===== src/rtl/dp_split_seq.sv =====
// dp_split_seq: walks split indices for dp_core, kicking NTT then madd per
// split, with per-phase watchdog, abort, sticky error and job-done pulse.
// Ports: clk, rst_n (sync, active-low); i_start/i_num_split/i_abort job ctl;
// o_ntt_start/i_ntt_done and o_madd_start/i_madd_done dp_core handshakes;
// o_idx_split split index; o_busy, o_done, o_err, o_err_code status.
module dp_split_seq #(
  parameter int NUM_SPLIT      = 4,
  parameter int TIMEOUT_WIDTH  = 16,
  parameter int TIMEOUT_CYCLES = 40000
) (
  input  logic       clk,
  input  logic       rst_n,
  input  logic       i_start,
  input  logic [2:0] i_num_split,
  input  logic       i_abort,
  output logic       o_ntt_start,
  input  logic       i_ntt_done,
  output logic       o_madd_start,
  input  logic       i_madd_done,
  output logic [1:0] o_idx_split,
  output logic       o_busy,
  output logic       o_done,
  output logic       o_err,
  output logic [1:0] o_err_code
);

  typedef enum logic [2:0] {
    IDLE,
    NTT_KICK,
    NTT_WAIT,
    MADD_KICK,
    MADD_WAIT,
    DONE,
    ERR
  } state_t;

  localparam logic [2:0] MAX_SPLIT = 3'(NUM_SPLIT);
  localparam logic [TIMEOUT_WIDTH-1:0] TO_LIM =
    TIMEOUT_WIDTH'(TIMEOUT_CYCLES);

  state_t                   state_q, state_d;
  logic [1:0]               idx_q, idx_d;
  logic [2:0]               nsplit_q, nsplit_d;
  logic [TIMEOUT_WIDTH-1:0] wd_q, wd_d;
  logic                     err_q, err_d;
  logic [1:0]               code_q, code_d;
  logic                     ntt_done_q;
  logic                     madd_done_q;

  logic                     ntt_rise;
  logic                     madd_rise;
  logic                     cfg_ok;
  logic [TIMEOUT_WIDTH-1:0] wd_inc;
  logic [1:0]               idx_last;

  assign ntt_rise  = i_ntt_done & ~ntt_done_q;
  assign madd_rise = i_madd_done & ~madd_done_q;
  assign cfg_ok    = (i_num_split != 3'd0) &&
                     (i_num_split <= MAX_SPLIT);
  assign wd_inc    = wd_q + 1'b1;
  assign idx_last  = 2'(nsplit_q - 3'd1);

  always_comb begin
    state_d  = state_q;
    idx_d    = idx_q;
    nsplit_d = nsplit_q;
    wd_d     = wd_q;
    err_d    = err_q;
    code_d   = code_q;
    unique case (state_q)
      IDLE, ERR: begin
        if (i_start) begin
          if (cfg_ok) begin
            nsplit_d = i_num_split;
            idx_d    = 2'd0;
            err_d    = 1'b0;
            code_d   = 2'd0;
            state_d  = NTT_KICK;
          end else begin
            err_d   = 1'b1;
            code_d  = 2'd3;
            state_d = ERR;
          end
        end
      end
      NTT_KICK: begin
        wd_d    = '0;
        state_d = NTT_WAIT;
      end
      NTT_WAIT: begin
        // A rise on the terminal cycle still counts as completion.
        if (ntt_rise) begin
          state_d = MADD_KICK;
        end else begin
          wd_d = wd_inc;
          if (wd_inc == TO_LIM) begin
            err_d   = 1'b1;
            code_d  = 2'd1;
            state_d = ERR;
          end
        end
      end
      MADD_KICK: begin
        wd_d    = '0;
        state_d = MADD_WAIT;
      end
      MADD_WAIT: begin
        if (madd_rise) begin
          if (idx_q == idx_last) begin
            state_d = DONE;
          end else begin
            idx_d   = idx_q + 2'd1;
            state_d = NTT_KICK;
          end
        end else begin
          wd_d = wd_inc;
          if (wd_inc == TO_LIM) begin
            err_d   = 1'b1;
            code_d  = 2'd2;
            state_d = ERR;
          end
        end
      end
      DONE: begin
        state_d = IDLE;
      end
      default: begin
        state_d = IDLE;
      end
    endcase
    if (i_abort) begin
      state_d = IDLE;
      idx_d   = 2'd0;
      wd_d    = '0;
      err_d   = 1'b0;
      code_d  = 2'd0;
    end
  end

  always_ff @(posedge clk) begin
    if (!rst_n) begin
      state_q     <= IDLE;
      idx_q       <= 2'd0;
      nsplit_q    <= 3'd0;
      wd_q        <= '0;
      err_q       <= 1'b0;
      code_q      <= 2'd0;
      ntt_done_q  <= 1'b0;
      madd_done_q <= 1'b0;
    end else begin
      state_q     <= state_d;
      idx_q       <= idx_d;
      nsplit_q    <= nsplit_d;
      wd_q        <= wd_d;
      err_q       <= err_d;
      code_q      <= code_d;
      ntt_done_q  <= i_ntt_done;
      madd_done_q <= i_madd_done;
    end
  end

  assign o_ntt_start  = (state_q == NTT_KICK);
  assign o_madd_start = (state_q == MADD_KICK);
  assign o_done       = (state_q == DONE);
  assign o_busy       = (state_q != IDLE) && (state_q != ERR);
  assign o_idx_split  = idx_q;
  assign o_err        = err_q;
  assign o_err_code   = code_q;

endmodule


===== config.mk =====
export PLATFORM = asap7
export DESIGN_NAME = dp_split_seq
export DESIGN_NICKNAME = d
export VERILOG_FILES = /design/src/rtl/dp_split_seq.sv
export SDC_FILE = /design/constraint.sdc
export NUM_CORES = 1
export LEC_CHECK = 0
export CAP_MARGIN = 20
export CORE_MARGIN = 2
export CORE_UTILIZATION = 55
export CORNER = TC
export CTS_CLUSTER_DIAMETER = 10
export DETAILED_ROUTE_END_ITERATION = 12
export DONT_BUFFER_PORTS = 1
export PLACE_DENSITY_LB_ADDON = 0.05
export SLEW_MARGIN = 20
export SYNTH_ARGS = -nofsm -noshare
export SYNTH_HDL_FRONTEND = slang
export SYNTH_SLANG_ARGS = --single-unit

===== constraint.sdc =====
# times in ps, capacitances in fF
create_clock -name clk -period 840 [get_ports clk]
set_clock_uncertainty 20 [all_clocks]
set_input_delay 42 -clock clk [delete_from_list [all_inputs] [get_ports clk]]
set_output_delay 42 -clock clk [all_outputs]
set_load 0.5 [all_outputs]

==> results of run 1 <==
==> report_power, final <==
part	internal [W]	switching (W)	total, W
Sequential	0.0000410	0.00000160	0.0000426
Combinational	0.00000972	0.0000120	0.0000217
Clock	0.00000426	0.0000126	0.0000168
==> cell usage after synthesis, types with 2 or more instances <==
cell type  instances  area share, %
AND2x2             9            3.1
AND3x1            15            5.1
AND4x1             3            1.2
AO21x1             7            2.4
AOI211x1           3            2.1
AOI21x1            6            2.7
BUFx2              6            1.7
BUFx6f             3            1.7
DFFHQNx1          28             32
INVx1             21            3.6
NAND2x1           16            5.5
NOR2x1             9            3.1
NOR3x1             6            3.8
OA211x2           12            5.5
OA21x2            20            8.0
OA31x2             2            1.7
OAI21x1            4            1.8
OR2x2              5            1.7
OR3x1             10            3.4
OR4x1              8            3.2
XNOR2x2            3            1.9
==> critical path: stages (launching register included) <==
cell and delay [ps]:
DFFHQNx1 84, OR4x1 76, NOR3x1 43, AND3x1 39, OA211x2 38, OAI21x1 20
AOI221x1 19, BUFx2 24
==> placed cells by master, fill, tap and decap left out, drive strengths merged, types with 7 or more instances in the layout <==
master and n:
OA21 20, OR3 10, AO21 7, BUF 20
DFFHQN 28, NOR2 9, OR4 9, NAND2 16
OA211 12, AND3 15, AND2 9, INV 22
==> per-stage QoR <==
step / cell area (µm²) / hold WS (ps) / setup slack, ps
after floorplan: 25.5 / 24.6 / 514
after global placement: 26.0 / 26.1 / 486
after detailed placement: 26.0 / 25.5 / 476
after CTS: 27.4 / 0.501 / 466
after global routing: 27.5 / 1.01 / 451
final: 27.5 / 3.89 / 462
==> cell type report <==
class                   instances  area (µm²)  area share (%)
well taps                      48        1.40            5.09
repair buffers                 17        1.24            4.51
flip-flops and latches         28        8.16            29.7
clock buffers                   3       0.219           0.795
inverters                      21       0.919            3.34
clock inverters                 1      0.0729           0.265
multi-input cells             146        15.5            56.3
==> per-layer routing <==
metal,track usage [%],wire length [µm],vias to the layer above
M1,-,-,747
M2,10.5,174,1020
M3,10.5,237,88
M4,2.37,48,8
M5,1.02,5,0
M6,0,0,0
M7,0,0,-
==> state kept, by name (all words and copies together) (netlist names) <==
register and count:
state_q 3, o_err 1, o_err_code 2, madd_done_q 1, wd_q 16, ntt_done_q 1, o_idx_split 2, nsplit_q 2
==> worst max-delay path by stage <==
| stage | slack [ps] | to | cells past startpoint | from |
|---|---|---|---|---|
| global placement | 486 | wd_q[4] | 6 | state_q[0] |
| finish | 462 | o_err | 7 | wd_q[0] |
| global route | 451 | o_err | 7 | wd_q[0] |
| floorplan | 514 | wd_q[9] | 6 | state_q[0] |
| CTS | 466 | o_err | 7 | wd_q[0] |
| detailed placement | 476 | wd_q[4] | 6 | state_q[2] |
==> cell families after synthesis <==
group / count (synthesis)
compound gates: 57
buf+inv: 31
simple gates: 85
xor+xnor: 4
flops: 28
==> results.py, run 1 <==
metrics = {
    "outcome": {
        "status": "finished, final reports clean",
    },
    "cts": {
        "clk_latency_ps": 54,
        "postCtsHoldBufs": 15,
        "clockBufferDepth": 2,
        "clock-root-buffer": "BUFx2",
        "cts_buffers": 3,
        "clock_sinks": 28,
        "cts_tree": "built",
        "cts_max_level": 1,
        "clkSlewWorstSetupHoldPaths_ps": 51,
        "post_cts_resized": 0,
        "postCtsSetupRepairBufs": 0,
    },
    "logic_synthesis": {
        "syn-cell-area_um2": 25.5,
        "synth_ff_type": "DFFHQNx1",
        "async_flop_share_pct": 0,
        "avgSynthCellArea_um2": 0.125,
        "synth.net_count": 214,
        "synth_cells": 205,
        "synth_comb_area_leader": "simple AND/OR/NAND/NOR gates",
        "synthAdderAreaFrac_pct": 0,
        "yosys_warnings": 1,
        "yosys.area_share.simple_pct": 32.1,
        "synth-compound-area-share_pct": 26.0,
        "seq_area_frac_synth_pct": 32.0,
        "ys_seq_elements": 28,
        "synth_cell_types": 30,
        "synth_xor_area_share_pct": 2.51,
    },
    "cells_and_area": {
        "area_delta_synth_final_pct": 7.71,
        "final_util_pct": 62.9,
        "diodes": 0,
        "fin_nets": 226,
        "drive_gt1_share_pct": 34.3,
        "fillCellCount": 230,
        "fin_cells": 264,
    },
    "routing": {
        "drc": 0,
        "first_iter_violations": 70,
        "firstDrtPassIters": 2,
        "vias": 1863,
        "ant_nets": 0,
        "wire_per_inst_um": 1.76,
        "wirelength_um": 465,
        "vias_per_cell": 7.06,
    },
    "global_route": {
        "track_usage_pct": 5.06,
        "grt_overflow_total": 0,
        "grt_pass1_vias": 1671,
        "grt_start_max_net_pins": 19,
        "grt_pass1_wl_um": 769,
    },
    "min_path": {
        "hold_class": "in2reg",
        "holdPathStages": 2,
        "min_to": "state_q[0]",
        "hold_path_startpoint": "i_start",
    },
    "sta": {
        "drv_slew": 0,
        "finalSetupViolCount": 0,
        "fin_tns_setup_ps": 0,
        "worstMarginPinSlew_ps": 135,
        "fmax_mhz": 2650,
        "rsz0062_at_grt": "no",
        "fin_crit_ps": 378,
        "slew_headroom_pct": 57.7,
        "post-route-period-util_pct": 45.0,
        "hold_viol": 0,
    },
    "power": {
        "total_power_w": 0.0000812,
        "vdd_drop_max_uv": 778,
        "powerDensity_nw_per_um2": 2950,
        "leakagePower_nw": 22.8,
    },
    "floorplanning": {
        "fp.dieW_um": 10.8,
        "dieArea_um2": 117,
        "ios": 18,
        "die_h_um": 10.8,
        "core-area_um2": 43.7,
        "row_count": 24,
        "start_util_pct": 58.4,
    },
    "critical_path": {
        "r2r_end": "o_err",
        "crit_fanout": 9,
        "reg2reg_slack_ps": 462,
        "arrival_ps": 401,
        "required_ps": 863,
        "critPathKind": "reg2reg",
        "r2r-start": "wd_q[0]",
        "critPathLaunchType": "flop",
        "rr_worst_depth": 7,
        "cp-end-kind": "flop",
    },
    "placed_design": {
        "portBuffers": 0,
        "dp_cells": 243,
        "place.gp.congestion": 0.539,
        "dp_hpwl_um": 347,
    },
    "run": {
        "maxCapViolCount": 0,
    },
}
No activity file was read; power rests on OpenSTA's default activity.
==> run 2, diff against run 1 <==
- clock period: 840 -> 370 ps (I/O delays scaled with it)
==> results.py, run 2 (synthesis results as in run 1) <==
metrics = {
    "outcome": {
        "status": "finished, final reports clean",
    },
    "floorplanning": {
        "dieArea_um2": 117,
        "fp.dieW_um": 10.8,
        "ios": 18,
        "core-area_um2": 43.7,
        "die_h_um": 10.8,
        "row_count": 24,
        "start_util_pct": 58.4,
    },
    "sta": {
        "hold_viol": 0,
        "rsz0062_at_grt": "no",
        "hold_slack_ps": 0.988,
        "post-route-period-util_pct": 96.3,
        "worstMarginPinSlew_ps": 113,
        "fin_crit_ps": 356,
        "drv_slew": 0,
        "slew_headroom_pct": 64.7,
        "finalSetupViolCount": 0,
        "fmax_mhz": 2810,
        "fin_tns_setup_ps": 0,
    },
    "cells_and_area": {
        "diodes": 0,
        "layout_common_cells": "BUFx2 (29), DFFHQNx1 (28), INVx1 (21), OA21x2 (20), NAND2x1 (16)",
        "reg.largest.list": "wd_q: 16 flops, state_q: 3 flops",
        "layout_commonest_cell": "BUFx2",
        "top_register": "wd_q",
        "fin_nets": 247,
        "fin_cells": 285,
        "largest_register_ffs": 16,
        "drive_gt1_share_pct": 40.1,
        "design_area_um2": 29.2,
        "area_delta_synth_final_pct": 14.4,
        "fillCellCount": 229,
    },
    "routing": {
        "vias_per_cell": 6.69,
        "vias": 1907,
        "wire_per_inst_um": 1.74,
        "drc": 0,
        "firstDrtPassIters": 3,
        "wirelength_um": 497,
        "ant_nets": 0,
        "first_iter_violations": 58,
    },
    "run": {
        "maxCapViolCount": 0,
    },
    "cts": {
        "clockBufferDepth": 2,
        "clkSlewWorstSetupHoldPaths_ps": 54,
        "cts_buffers": 3,
        "post_cts_resized": 0,
        "cts_max_level": 1,
        "clk_latency_ps": 56,
        "clock_sinks": 28,
        "cts_tree": "built",
        "clock-root-buffer": "BUFx2",
    },
    "power": {
        "p_int_w": 0.000128,
        "vdd_drop_max_uv": 1760,
        "pwr-share-seq_pct": 50.8,
        "p_comb_share_pct": 29.1,
        "powerDensity_nw_per_um2": 6480,
        "leakagePower_nw": 25.6,
        "p_sw_share_pct": 32.2,
        "p_sw_w": 0.0000609,
        "p_clk_share_pct": 20.2,
    },
    "placed_design": {
        "dp_hpwl_um": 368,
        "dp_cells": 255,
        "portBuffers": 0,
        "placed_area_um2": 27.0,
        "place.gp.congestion": 0.546,
    },
    "critical_path": {
        "cp-end-kind": "flop",
        "crit_fanout": 9,
        "critPathLaunchType": "flop",
        "required_ps": 387,
        "rr_worst_depth": 6,
        "critPathKind": "reg2reg",
        "arrival_ps": 373,
    },
    "global_route": {
        "track_usage_pct": 5.51,
        "grt_start_max_net_pins": 17,
        "grt_pass1_vias": 1868,
        "grt_pass1_wl_um": 836,
        "grt_overflow_total": 0,
    },
    "min_path": {
        "holdPathStages": 4,
        "hold_class": "in2reg",
    },
}
==> run 2: cell types whose count changed in the layout (fill, tap and decap cells not counted), sizes merged <==
cell / previous run / this run
BUF: 20 / 41
==> run 2: area by class of cell <==
| class | count | area, µm² | share of cell area, % |
|---|---|---|---|
| Sequential cell | 28 | 8.16 | 28.0 |
| Inverter | 21 | 0.919 | 3.15 |
| Clock buffer | 3 | 0.219 | 0.749 |
| Multi-Input combinational cell | 146 | 15.5 | 53.0 |
| Timing Repair Buffer | 38 | 2.95 | 10.1 |
| Clock inverter | 1 | 0.0729 | 0.250 |
| Tap cell | 48 | 1.40 | 4.79 |
==> run 2: path summary, 6_finish.rpt <==
check | from | endpoint | slack (ps)
worst max-delay path | wd_q[1] | o_err_code[1] | 14
worst min-delay path | i_num_split[0] | nsplit_q[0] | 1
worst max register to register | wd_q[1] | o_err_code[1] | 14
worst min register to register | o_err_code[0] | o_err_code[0] | 39
==> run 2: stage by stage <==
stage          total power [W]  setup slack, ps  util, %
3_5_place_dp          0.000149             30.4     61.8
6_report              0.000189             13.8     66.8
3_3_place_gp          0.000149             33.9     61.8
2_1_floorplan         0.000144             43.8        -
5_1_grt               0.000195             8.03     66.8
4_1_cts               0.000189             17.4     66.6
==> run 2: worst max-delay path: stages, from the launching register on <==
cell      delay (ps)
DFFHQNx1          77
OR4x1             74
OA31x2            36
OA211x2           32
OA211x2           45
OA211x2           36
AOI211x1          15
==> run 2: metal layers <==
metal / up-vias / global-route usage, % / wire length, µm
M7: - / 0 / 0
M6: 0 / 0 / 0
M5: 0 / 1.02 / 5
M4: 8 / 2.51 / 48
M3: 83 / 11.7 / 253
M2: 1027 / 11.2 / 190
M1: 789 / - / -
==> run 2: repair_timing <==
action	CTS	global route
hold endpoints to repair	25	1
setup buffers	0	0
hold buffers	25	1
==> run 2: power by group through the flow <==
stage | Combinational [W] | Clock (W) | Sequential, W
floorplan | 0.0000444 | 0 | 0.0000996
detailed placement | 0.0000492 | 0 | 0.000100
global route | 0.0000578 | 0.0000411 | 0.0000963
global placement | 0.0000487 | 0 | 0.000100
CTS | 0.0000546 | 0.0000380 | 0.0000960
finish | 0.0000550 | 0.0000382 | 0.0000961
